`src/rtl/mem_seq_ctrl.sv`:
```
// mem_seq_ctrl: drives a single-port memory bus through one write burst followed by a
// read-back burst. Both bursts start at the same base address.
//
// Each run writes seed+k to base+k for wr_len beats. It then reads base+k for rd_len beats
// and counts every read value that differs from seed+k.
//
// Ports:
//   i_clk, i_rst         clock, synchronous active-high reset
//   i_start              run request, honoured only when idle
//   i_base_addr          first address of both bursts (latched on start)
//   i_wr_len, i_rd_len   beat counts, 0 skips that phase (latched on start)
//   i_seed               data seed (latched on start)
//   i_mem_ready          memory accepts the beat currently on the bus
//   i_rdata              read data, valid one cycle after an accepted read beat
//   o_en, o_wr           registered bus enable / write strobe
//   o_addr, o_wdata      registered beat address / write data (wdata 0 on reads)
//   o_busy, o_done       not idle / one-cycle end-of-run pulse
//   o_err_cnt            saturating read-mismatch count for the current or last run
module mem_seq_ctrl #(
  parameter int unsigned AW = 6,
  parameter int unsigned DW = 8,
  parameter int unsigned LW = 4
) (
  input  logic          i_clk,
  input  logic          i_rst,
  input  logic          i_start,
  input  logic [AW-1:0] i_base_addr,
  input  logic [LW-1:0] i_wr_len,
  input  logic [LW-1:0] i_rd_len,
  input  logic [DW-1:0] i_seed,
  input  logic          i_mem_ready,
  input  logic [DW-1:0] i_rdata,
  output logic          o_en,
  output logic          o_wr,
  output logic [AW-1:0] o_addr,
  output logic [DW-1:0] o_wdata,
  output logic          o_busy,
  output logic          o_done,
  output logic [LW-1:0] o_err_cnt
);

  typedef enum logic [2:0] {StIdle, StWrite, StRead, StFlush, StDone} state_e;

  localparam logic [LW-1:0] ErrMax = '1;

  state_e        r_state, w_state_d;
  logic [AW-1:0] r_base;
  logic [LW-1:0] r_wr_len, r_rd_len;
  logic [DW-1:0] r_seed;
  logic [LW-1:0] r_beat, w_beat_d;
  logic [DW-1:0] r_exp;
  logic          r_cmp_pend;
  logic [LW-1:0] r_err_cnt;
  logic          r_en, r_wr;
  logic [AW-1:0] r_addr;
  logic [DW-1:0] r_wdata;

  logic          w_start_acc, w_beat_acc, w_rd_acc, w_wr_last, w_rd_last;
  logic [AW-1:0] w_base_d;
  logic [DW-1:0] w_seed_d;
  logic          w_en_d, w_wr_d;
  logic [AW-1:0] w_addr_d;
  logic [DW-1:0] w_wdata_d;

  assign w_start_acc = (r_state == StIdle) && i_start;
  assign w_beat_acc  = r_en && i_mem_ready;
  assign w_rd_acc    = (r_state == StRead) && w_beat_acc;
  assign w_wr_last   = (r_beat == r_wr_len - LW'(1));
  assign w_rd_last   = (r_beat == r_rd_len - LW'(1));

  // State register
  always_ff @(posedge i_clk) begin
    if (i_rst) r_state <= StIdle;
    else       r_state <= w_state_d;
  end

  // Next-state and beat counter
  always_comb begin
    w_state_d = r_state;
    w_beat_d  = r_beat;
    unique case (r_state)
      StIdle: begin
        if (i_start) begin
          w_beat_d = '0;
          if (i_wr_len != '0)      w_state_d = StWrite;
          else if (i_rd_len != '0) w_state_d = StRead;
          else                     w_state_d = StDone;
        end
      end
      StWrite: begin
        if (w_beat_acc) begin
          if (w_wr_last) begin
            w_beat_d  = '0;
            w_state_d = (r_rd_len != '0) ? StRead : StDone;
          end else begin
            w_beat_d = r_beat + LW'(1);
          end
        end
      end
      StRead: begin
        if (w_beat_acc) begin
          w_beat_d = r_beat + LW'(1);
          if (w_rd_last) w_state_d = StFlush;
        end
      end
      StFlush: w_state_d = StDone;
      StDone:  w_state_d = StIdle;
      default: w_state_d = StIdle;
    endcase
  end

  // Bus outputs are registered. Their next value follows the next state and beat, so the
  // first beat appears the cycle after start, and a stalled beat holds because neither
  // the state nor the beat count moves.
  always_comb begin
    w_base_d  = w_start_acc ? i_base_addr : r_base;
    w_seed_d  = w_start_acc ? i_seed : r_seed;
    w_en_d    = 1'b0;
    w_wr_d    = 1'b0;
    w_addr_d  = '0;
    w_wdata_d = '0;
    if (w_state_d == StWrite) begin
      w_en_d    = 1'b1;
      w_wr_d    = 1'b1;
      w_addr_d  = w_base_d + AW'(w_beat_d);
      w_wdata_d = w_seed_d + DW'(w_beat_d);
    end else if (w_state_d == StRead) begin
      w_en_d   = 1'b1;
      w_addr_d = w_base_d + AW'(w_beat_d);
    end
  end

  always_ff @(posedge i_clk) begin
    if (i_rst) begin
      r_base     <= '0;
      r_wr_len   <= '0;
      r_rd_len   <= '0;
      r_seed     <= '0;
      r_beat     <= '0;
      r_exp      <= '0;
      r_cmp_pend <= 1'b0;
      r_err_cnt  <= '0;
      r_en       <= 1'b0;
      r_wr       <= 1'b0;
      r_addr     <= '0;
      r_wdata    <= '0;
    end else begin
      r_beat  <= w_beat_d;
      r_en    <= w_en_d;
      r_wr    <= w_wr_d;
      r_addr  <= w_addr_d;
      r_wdata <= w_wdata_d;
      if (w_start_acc) begin
        r_base   <= i_base_addr;
        r_wr_len <= i_wr_len;
        r_rd_len <= i_rd_len;
        r_seed   <= i_seed;
      end
      // rdata for an accepted read is checked on the following edge, which for the last
      // read falls in FLUSH.
      r_cmp_pend <= w_rd_acc;
      if (w_rd_acc) r_exp <= r_seed + DW'(r_beat);
      if (w_start_acc) begin
        r_err_cnt <= '0;
      end else if (r_cmp_pend && (i_rdata != r_exp) && (r_err_cnt != ErrMax)) begin
        r_err_cnt <= r_err_cnt + LW'(1);
      end
    end
  end

  assign o_en      = r_en;
  assign o_wr      = r_wr;
  assign o_addr    = r_addr;
  assign o_wdata   = r_wdata;
  assign o_busy    = (r_state != StIdle);
  assign o_done    = (r_state == StDone);
  assign o_err_cnt = r_err_cnt;

endmodule
```
`config.mk`:
```
export PLATFORM = ihp-sg13g2
export DESIGN_NAME = mem_seq_ctrl
export DESIGN_NICKNAME = d
export VERILOG_FILES = /design/src/rtl/mem_seq_ctrl.sv
export SDC_FILE = /design/constraint.sdc
export NUM_CORES = 1
export LEC_CHECK = 0
export BUFFER_PORTS_ARGS = -buffer_cell sg13g2_buf_4
export CORE_AREA = 20 20 125 128
export CTS_BUF_LIST = sg13g2_buf_16
export DETAILED_ROUTE_END_ITERATION = 7
export DIE_AREA = 0 0 145 148
export GPL_ROUTABILITY_DRIVEN = 0
export HOLD_SLACK_MARGIN = 0.15
export PLACE_DENSITY = 0.8
export SYNTH_ARGS = -nofsm -noshare
export SYNTH_HDL_FRONTEND = slang
export SYNTH_SLANG_ARGS = --single-unit
```
`constraint.sdc`:
```
create_clock -name i_clk -period 2.1 [get_ports i_clk]
set_input_delay 0.525 -clock i_clk [delete_from_list [all_inputs] [get_ports i_clk]]
set_output_delay 0.525 -clock i_clk [all_outputs]
set_load 0.005 [all_outputs]
```
==> out/qor.csv, run 1 <==
stage,metric,value,unit
outcome,status,"finished, violations left",
outcome,violations,fanout limit,
clock_tree,cts_made_buffers,17,
clock_tree,clock_sinks,58,
clock_tree,clkTransAtPathRegs,0.02,ns
clock_tree,ctsHoldBuffers,0,
timing,drv_fanout,1,
synth,yosysUniqueCellTypes,35,
global_routing,grt_antenna_before_repair,0,
floorplan,io_pins,56,
timing,skew,0.00798,ns
global_routing,grt_pass1_wl,18900,µm
floorplan,num_rows,27,
synth,yosys_warnings,1,
floorplan,die_width,145,µm
floorplan,die_height,148,µm
placed_design,port_buffers,55,
setup_path,worstPathArrival,2.06,ns
detailed_routing,dr.first_iter.drc_count,149,
clock_tree,cts-root-buf,buf_16,
global_routing,grt_max_degree,17,
synth,synth.avg_cell_area,16.2,µm²
detailed_routing,drt-metal2-wl,6910,µm
global_routing,gr-total-overflow,0,
timing,fin_crit_sh,93.8,%
setup_path,r2r_slack,0.17,ns
power_and_ir_drop,power_density,429,nW/µm²
detailed_routing,drtPass1Iterations,4,
timing,fin_hold_ws,0.301,ns
setup_path,slowest_stage,nor4_1,
timing,drv_slew,0,
synth,synth-seq-cells,58,
setup_path,crit_chain,"buf_4, nand2_1, nor4_1, nand4_1, nand3_1, nand3_1, a21oi_2, a221oi_1, buf_2, nor4_2, xnor2_1, nor2_1",
power_and_ir_drop,leakage,225,nW
synth,synth_common_cells,"dfrbpq_1, nand2_1, nor2_1, a21oi_1, nand3_1",
synth,synth_top_area_share,46.9,%
setup_path,crit_top_cell,nand3_1,
floorplan,core_area,10700,µm²
setup_path,worstSetupEndpointType,flip-flop,
synth,synthTopCellsByArea,"dfrbpq_1, nand2_1, nor2_1",
final_layout,fillers,484,
clock_tree,cts_resized,0,
final_layout,drive_gt1_share,16.7,%
min_path,hp-class,reg2reg,
final_layout,diodes,0,
detailed_routing,metal3_length,4580,µm
synth,synthesis.instances,375,
final_layout,syn2layout_area_growth,32.1,%
detailed_routing,vias,2873,
detailed_routing,drt-total-wl,12000,µm
synth,yosysMostFrequentCell,dfrbpq_1,
global_routing,grt_pass1_vias,2815,
global_routing,grt_usage,8.03,%
final_layout,final_util,75.0,%
clock_tree,cts_setup_buffers,0,
floorplan,initial_core_util,56.7,%
clock_tree,cts_tree,built,
setup_path,startpoint_type,input pin,
synth,synth.largest_area_cell,dfrbpq_1,
timing,maxClockFrequency,508,MHz
timing,finalSetupViolCount,0,
placed_design,hpwl,9180,µm
timing,worst_pin_slew,0.372,ns
floorplan,dieArea,21500,µm²
clock_tree,max-clock-path-buffers,2,
timing,hold_violations,0,
final_layout,fin_nets,545,
timing,layout_min_cycle_time,1.97,ns
synth,synthFlopType,dfrbpq_1,
clock_tree,insertion_delay,0.21,ns
setup_path,slowest_delay,0.19,ns
detailed_routing,drcViolationCount,0,
synth,ys_seq_area_share,46.9,%
power_and_ir_drop,ir_drop,7670,µV
timing,rsz0062_at_grt,false,
detailed_routing,vias_per_cell,5.58,
setup_path,crit_required,2.19,ns
clock_tree,h-tree-depth,4,
floorplan,taps,0,
detailed_routing,ant_nets,0,
detailed_routing,metal4RoutedLength,457,µm
setup_path,critPathKind,in2reg,
timing,relSlewSlack,85.1,%
setup_path,path_max_fanout,7,
detailed_routing,wl_per_cell,23.3,µm
flow_run,cap_viol_max_count,0,
synth,synthesis.area,6060,µm²
-- layout make-up --
| cell class | instances | area (µm²) | area share, % |
|---|---|---|---|
| Tie cell | 58 | 421 | 5.26 |
| Inverter | 12 | 65.3 | 0.816 |
| Timing Repair Buffer | 77 | 962 | 12.0 |
| Clock buffer | 17 | 771 | 9.63 |
| Multi-Input combinational cell | 287 | 2910 | 36.4 |
| Sequential cell | 58 | 2840 | 35.5 |
| Clock inverter | 6 | 32.7 | 0.408 |
-- cells in the final DEF, fill, tap and decap left out, types with 7 or more instances in the layout --
cell and instances:
a21oi_1 30, and2_1 8, buf_1 20, buf_16 17, buf_4 55, dfrbpq_1 58
inv_1 18, mux2_1 8, nand2_1 46, nand3_1 21, nor2_1 41, nor2b_1 19
nor3_1 17, nor4_1 7, o21ai_1 9, tiehi 58, xnor2_1 20, xor2_1 18
-- path summary, 6_finish.rpt --
kind                                  start         end  cells after the start
worst min-delay path               r_exp[3]    r_exp[3]                      2
worst max register to register    r_beat[2]   o_addr[5]                     10
worst max-delay path            i_mem_ready  o_wdata[7]                     12
worst min register to register     r_exp[3]    r_exp[3]                      2
-- flip-flops by register name, indices dropped and copies added, names as in the netlist --
signal,count
o_wr,1
r_base,6
o_en,1
r_cmp_pend,1
r_seed,8
o_err_cnt,4
r_beat,4
r_state,3
r_rd_len,4
r_exp,8
o_addr,6
o_wdata,8
r_wr_len,4
-- where the power goes --
part | internal [mW] | switching, mW
registers | 1.56 | 0.0218
logic | 0.132 | 0.133
clock network | 1.17 | 0.417
total | 2.86 | 0.572
-- logic make-up after synthesis --
kind of cell           count (synthesis)  share of synthesized area, %
multiplexers                          14                          4.37
AO/OA/AOI/OAI                         52                          8.50
other                                  1                         0.120
flip-flops                            58                          46.9
buffers and inverters                 29                          4.91
XOR/XNOR                              38                          9.10
AND/OR/NAND/NOR                      183                          26.1
-- through the flow --
| stage | cells | instance area, µm² | setup slack (ns) | setup TNS, ns | total power, mW |
|---|---|---|---|---|---|
| floorplan | 432 | 6470 | 0.260 | 0 | 1.76 |
| global placement | 491 | 7190 | 0.0549 | 0 | 1.84 |
| detailed placement | 491 | 7190 | -0.0561 | -0.146 | 1.85 |
| CTS | 514 | 8000 | 0.165 | 0 | 3.45 |
| global route | 515 | 8010 | 0.0211 | 0 | 3.54 |
| finish | 515 | 8010 | 0.130 | 0 | 3.44 |
-- worst max-delay path, delay by kind of cell --
kind | cells | cell delay (ns)
buffers and inverters | 2 | 0.20
XOR/XNOR | 1 | 0.13
AND/OR/NAND/NOR | 7 | 0.98
AO/OA/AOI/OAI | 2 | 0.22
-- metal layers --
metal | global-route usage, % | part of all wire (%)
Metal2 | 23.1 | 58
Metal5 | 0 | 0.38
Metal3 | 10.7 | 38
Metal4 | 0 | 3.8
(Power assumes the default switching activity.)
==> run 2: changes to the inputs <==
- SETUP_SLACK_MARGIN: default -> 0.4
==> run 2 against run 1 <==
Net effect:
- the run still ends with fanout limit unresolved
- largest power group unchanged
- critical endpoint is now o_wdata[3]
- critical path type unchanged
- via count grew 17%
- die area unchanged
- register-to-register slack better by 0.10 ns
- total power grew 2.1%
==> out/qor.csv, run 2 (synthesized netlist as in run 1, its figures left out) <==
stage,metric,value,unit,change
power_and_ir_drop,seqPwrFrac,45.2,%,-0.8 points
timing,drv_slew,0,,unchanged
final_layout,diodes,0,,unchanged
floorplan,die_height,148,µm,unchanged
placed_design,hpwl,8890,µm,-3.1%
timing,layout_min_cycle_time,1.85,ns,-0.117 ns
placed_design,dp_cells,493,,+0.41%
detailed_routing,metal4RoutedLength,1330,µm,+190%
clock_tree,insertion_delay,0.21,ns,about the same
final_layout,final_cell_mix,"buf_1, tiehi, buf_4",,
timing,worst_pin_slew,0.256,ns,-0.117 ns
detailed_routing,vias,3375,,+17%
floorplan,initial_core_util,56.7,%,unchanged
final_layout,instances_no_fill,576,,+12%
detailed_routing,wl_per_cell,25.2,µm,+8.3%
setup_path,path_max_fanout,4,,-3
setup_path,crit_required,2.18,ns,about the same
global_routing,gr-total-overflow,0,,unchanged
detailed_routing,metal3_length,5390,µm,+18%
floorplan,die_width,145,µm,unchanged
final_layout,layout_commonest_cell,buf_1,,
detailed_routing,dr.first_iter.drc_count,298,,+100%
detailed_routing,vias_per_cell,5.86,,+5.0%
power_and_ir_drop,power_density,402,nW/µm²,-6.4%
detailed_routing,drtPass1Iterations,4,,unchanged
min_path,hp-class,reg2reg,,
timing,finalSetupViolCount,0,,unchanged
detailed_routing,drt-metal2-wl,7790,µm,+13%
global_routing,grt_pass1_vias,3086,,+9.6%
setup_path,worstSetupEndpointType,flip-flop,,
clock_tree,clock_sinks,58,,unchanged
timing,drv_fanout,1,,unchanged
detailed_routing,drt-total-wl,14500,µm,+21%
power_and_ir_drop,p_int,2.89,mW,+1.0%
clock_tree,max-clock-path-buffers,2,,unchanged
floorplan,core_area,10700,µm²,unchanged
setup_path,worstPathArrival,1.93,ns,-0.13 ns
timing,maxClockFrequency,540,MHz,+6.3%
clock_tree,cts_tree,built,,
placed_design,port_buffers,55,,unchanged
setup_path,critPathKind,in2reg,,
power_and_ir_drop,p_sw,0.615,mW,+7.6%
floorplan,io_pins,56,,unchanged
flow_run,cap_viol_max_count,0,,unchanged
timing,fin_crit_sh,88.2,%,-5.6 points
floorplan,dieArea,21500,µm²,unchanged
outcome,violations,fanout limit,,
power_and_ir_drop,clockPowerShare,45.8,%,-0.5 points
timing,skew,0.00575,ns,-0.00223 ns
clock_tree,clkTransAtPathRegs,0.02,ns,about the same
global_routing,grt_usage,8.39,%,+0.36 points
power_and_ir_drop,p_sw_share,17.5,%,+0.89 points
timing,rsz0062_at_grt,true,,
timing,fin_setup_tns,0,ns,unchanged
detailed_routing,drcViolationCount,0,,unchanged
detailed_routing,ant_nets,0,,unchanged
global_routing,grt_antenna_before_repair,0,,unchanged
timing,relSlewSlack,89.8,%,+4.7 points
timing,hold_violations,0,,unchanged
setup_path,startpoint_type,input pin,,
global_routing,grt_max_degree,17,,unchanged
clock_tree,cts_made_buffers,17,,unchanged
outcome,status,"finished, violations left",,
power_and_ir_drop,ir_drop,7820,µV,+2.0%
clock_tree,ctsHoldBuffers,0,,unchanged
clock_tree,cts-root-buf,buf_16,,
clock_tree,h-tree-depth,4,,unchanged
final_layout,fin_nets,606,,+11%
global_routing,grt_pass1_wl,20200,µm,+6.8%
final_layout,syn2layout_area_growth,44.1,%,
floorplan,taps,0,,unchanged
setup_path,r2r_slack,0.27,ns,+0.10 ns
power_and_ir_drop,leakage,200,nW,-11%
floorplan,num_rows,27,,unchanged
power_and_ir_drop,pwr-share-comb,9.0,%,+1.3 points
final_layout,drive_gt1_share,24.0,%,+7.3 points
## run 2: changes by cell type in the layout (fill, tap and decap cells not counted), moves of 6 or more
| cell | delta |
|---|---|
| dfrbpq_1 | -8 |
| dfrbpq_2 | +8 |
| a21oi_1 | -6 |
| buf_1 | +44 |
| buf_2 | +11 |
| a21oi_2 | +6 |
## run 2: power by group through the flow
stage / sequential (mW) / combinational, mW / clock, mW
finish: 1.58 / 0.317 / 1.61
global route: 1.59 / 0.343 / 1.67
CTS: 1.58 / 0.283 / 1.61
detailed placement: 1.59 / 0.261 / 0
global placement: 1.59 / 0.255 / 0
floorplan: 1.59 / 0.176 / 0
## run 2: final timing paths
kind,end,start,depth (start not counted)
max,o_wdata[3],i_mem_ready,14
min,r_exp[1],r_exp[1],2
max reg2reg,o_addr[5],r_beat[2],12
min reg2reg,r_exp[1],r_exp[1],2
## run 2: layout make-up
type,count,area (µm²)
tie cells,58,421
flip-flops and latches,58,2860
clock inverters,6,32.7
inverters,12,68.9
repair buffers,138,1540
fillers,397,1950
multi-input cells,287,3040
clock buffers,17,771
## run 2: routing by layer
| metal | track usage, % | vias up | part of all wire (%) |
|---|---|---|---|
| Metal1 | - | 1646 | - |
| Metal2 | 23.4 | 1498 | 54 |
| Metal3 | 11.4 | 225 | 37 |
| Metal4 | 0.549 | 6 | 9.2 |
| Metal5 | 0 | - | 0.14 |
## run 2: worst max-delay path, cell delays in order
cell,delay (ns)
buf_16,0.05
nand2_2,0.06
buf_2,0.11
nor2_1,0.08
a22oi_1,0.09
nand3_1,0.10
buf_1,0.10
nand3_1,0.16
a21oi_2,0.13
buf_1,0.10
buf_1,0.10
a21oi_1,0.10
xnor2_1,0.13
nor2_1,0.09
## run 2: stage by stage
| step | hold slack (ns) | cell area, µm² | util, % | power, mW | setup slack (ns) |
|---|---|---|---|---|---|
| global placement | 0.296 | 7220 | 67.6 | 1.84 | 0.146 |
| detailed placement | 0.298 | 7220 | 67.6 | 1.85 | 0.0796 |
| floorplan | 0.283 | 6490 | - | 1.76 | 0.345 |
| global route | 0.316 | 8730 | 81.8 | 3.60 | 0.140 |
| CTS | 0.304 | 8420 | 78.9 | 3.48 | 0.375 |
| finish | 0.304 | 8730 | 81.8 | 3.51 | 0.247 |
## run 2: what timing repair did
item / in CTS / in global routing
pin swaps: 21 / 35
gates cloned: 0 / 0
setup buffers: 38 / 22
endpoints found under the setup margin: 10 / 17
resized for setup: 20 / 31
==> run 3: changes to the inputs <==
- BUFFER_PORTS_ARGS: -buffer_cell sg13g2_buf_4 -> -buffer_cell sg13g2_buf_2
==> run 3 against run 2 <==
Net effect:
- the run still ends with fanout limit unresolved
- worst hold slack worse by 0.0016 ns
- final area shrank 5.9%
- clock skew is 0.0031 ns lower
- flip-flop and latch count unchanged
- count of clock-buffer cells in the layout unchanged
- sequential share of layout area up 2.0 points
- largest cell class unchanged
==> out/qor.csv, run 3 (synthesized netlist as in run 1, its figures left out) <==
stage,metric,value,unit,change
final_layout,final_util,76.9,%,-4.9 points
detailed_routing,ant_nets,0,,unchanged
timing,hold_violations,0,,unchanged
timing,rsz0062_at_grt,true,,
clock_tree,clock_sinks,58,,unchanged
floorplan,core_area,10700,µm²,unchanged
placed_design,hpwl,8870,µm,-0.29%
clock_tree,cts_made_buffers,17,,unchanged
detailed_routing,vias_per_cell,5.70,,-2.7%
clock_tree,ctsHoldBuffers,0,,unchanged
timing,skew,0.00260,ns,-0.00315 ns
min_path,hold_depth,2,,unchanged
min_path,hold_end,r_exp[2],,
clock_tree,max-clock-path-buffers,2,,unchanged
min_path,hp-class,reg2reg,,
setup_path,reg2reg_depth,12,,unchanged
global_routing,grt_usage,8.05,%,-0.34 points
global_routing,use_metal4,0.615,%,+0.066 points
floorplan,die_width,145,µm,unchanged
setup_path,worstPathArrival,1.89,ns,-0.04 ns
setup_path,path_max_fanout,5,,+1
global_routing,grt_antenna_before_repair,0,,unchanged
timing,worst_pin_slew,0.286,ns,+0.0305 ns
floorplan,dieArea,21500,µm²,unchanged
detailed_routing,wl_per_cell,23.2,µm,-8.2%
final_layout,regArea,2850,µm²,about the same
final_layout,fillers,422,,+6.3%
setup_path,r2r_end,o_addr[5],,
timing,layout_min_cycle_time,1.79,ns,-0.0609 ns
global_routing,grt_pass1_vias,3002,,-2.7%
timing,drv_fanout,1,,unchanged
floorplan,taps,0,,unchanged
detailed_routing,metal3_length,5050,µm,-6.1%
outcome,status,"finished, violations left",,
placed_design,dp_slack,0.0477,ns,-0.0318 ns
floorplan,die_height,148,µm,unchanged
setup_path,worstSetupEndpointType,flip-flop,,
clock_tree,cts_tree,built,,
placed_design,port_buffers,55,,unchanged
setup_path,startpoint_type,flip-flop,,
final_layout,final_cell_mix,"buf_2, tiehi, dfrbpq_1",,
power_and_ir_drop,power_density,421,nW/µm²,+4.7%
detailed_routing,vias,3157,,-6.5%
min_path,min_from,r_exp[2],,
clock_tree,insertion_delay,0.21,ns,about the same
placed_design,dpl_cell_area,6930,µm²,-4.0%
timing,maxClockFrequency,558,MHz,+3.4%
final_layout,syn2layout_area_growth,35.5,%,
global_routing,grt_pass1_wl,19300,µm,-4.6%
final_layout,multi_input_area,3010,µm²,-0.78%
floorplan,io_pins,56,,unchanged
power_and_ir_drop,leakage,221,nW,+10%
outcome,violations,fanout limit,,
global_routing,metal2_usage,21.7,%,-1.6 points
floorplan,initial_core_util,56.7,%,unchanged
clock_tree,cts-root-buf,buf_16,,
timing,drv_slew,0,,unchanged
clock_tree,clkTransAtPathRegs,0.02,ns,about the same
clock_tree,h-tree-depth,4,,unchanged
detailed_routing,drt-total-wl,12800,µm,-12%
setup_path,r2r_slack,0.31,ns,+0.04 ns
global_routing,grt_max_degree,17,,unchanged
setup_path,crit_required,2.19,ns,about the same
timing,relSlewSlack,88.6,%,-1.2 points
power_and_ir_drop,ir_drop,9250,µV,+18%
global_routing,grt-busiest-layer,Metal2,,
final_layout,diodes,0,,unchanged
global_routing,gr-total-overflow,0,,unchanged
timing,fin_setup_tns,0,ns,unchanged
setup_path,critPathKind,reg2reg,,
detailed_routing,drt-metal2-wl,6880,µm,-12%
flow_run,cap_viol_max_count,0,,unchanged
final_layout,layout_commonest_cell,buf_2,,
final_layout,fin_area,8210,µm²,-5.9%
detailed_routing,dr.first_iter.drc_count,304,,+2.0%
timing,finalSetupViolCount,0,,unchanged
detailed_routing,drtPass1Iterations,4,,unchanged
detailed_routing,metal4RoutedLength,901,µm,-32%
timing,timing.final.ws_setup,0.308,ns,+0.0609 ns
final_layout,drive_gt1_share,22.4,%,-1.6 points
final_layout,fin_nets,584,,-3.6%
detailed_routing,drcViolationCount,0,,unchanged
global_routing,metal3_usage,11.4,%,-0.032 points
floorplan,num_rows,27,,unchanged
setup_path,r2r_start,r_beat[3],,
timing,fin_crit_sh,85.3,%,-2.9 points
run 3: changes by cell type in the layout (fill, tap and decap cells not counted), sizes merged:
cell and delta:
buf -22
run 3: layout make-up:
| class | instances | area share [%] |
|---|---|---|
| Inverter | 12 | 0.795 |
| Tie cell | 58 | 5.13 |
| Clock buffer | 17 | 9.39 |
| Clock inverter | 6 | 0.398 |
| Multi-Input combinational cell | 287 | 36.7 |
| Timing Repair Buffer | 116 | 12.8 |
| Sequential cell | 58 | 34.8 |
run 3: report_power, final:
part,switching (mW),internal [mW]
registers,0.0212,1.56
logic,0.146,0.129
clock network,0.424,1.17
total,0.591,2.86
run 3: repair_timing:
action	4_1_cts	5_1_grt
pin swaps	20	19
setup buffers	25	11
resized for setup	17	21
setup endpoints to repair	9	11
hold endpoints to repair	0	0
cloned	0	0
run 3: worst max path at each step:
stage	from	end	slack, ns	depth (start not counted)
floorplan	i_mem_ready	o_wdata[7]	0.35	11
global placement	i_mem_ready	o_addr[5]	0.13	11
detailed placement	i_mem_ready	o_wdata[7]	0.05	10
CTS	r_beat[3]	o_wdata[7]	0.39	11
global route	r_beat[3]	o_wdata[6]	0.20	13
finish	r_beat[3]	o_addr[5]	0.31	12
run 3: routing by layer:
layer | part of all wire, % | vias up
Metal5 | 0 | -
Metal4 | 7.0 | 0
Metal3 | 39 | 166
Metal1 | - | 1598
Metal2 | 54 | 1393
run 3: worst max-delay path, cell delays in order, from the launching register on:
cell and delay, ns:
dfrbpq_2 0.20, xor2_1 0.14, or4_1 0.14, nand3_1 0.25, a21oi_2 0.10, o21ai_1 0.07, a22oi_1 0.13, buf_1 0.12
buf_2 0.09, nand2_1 0.08, nand3_1 0.07, nand3_1 0.12, mux2_1 0.15
run 3: metrics by stage:
step / hold slack (ns) / total power [mW] / cells
after floorplan: 0.283 / 1.76 / 432
after global placement: 0.298 / 1.82 / 495
after detailed placement: 0.301 / 1.83 / 495
after CTS: 0.308 / 3.45 / 543
after global routing: 0.323 / 3.55 / 554
final: 0.302 / 3.45 / 554
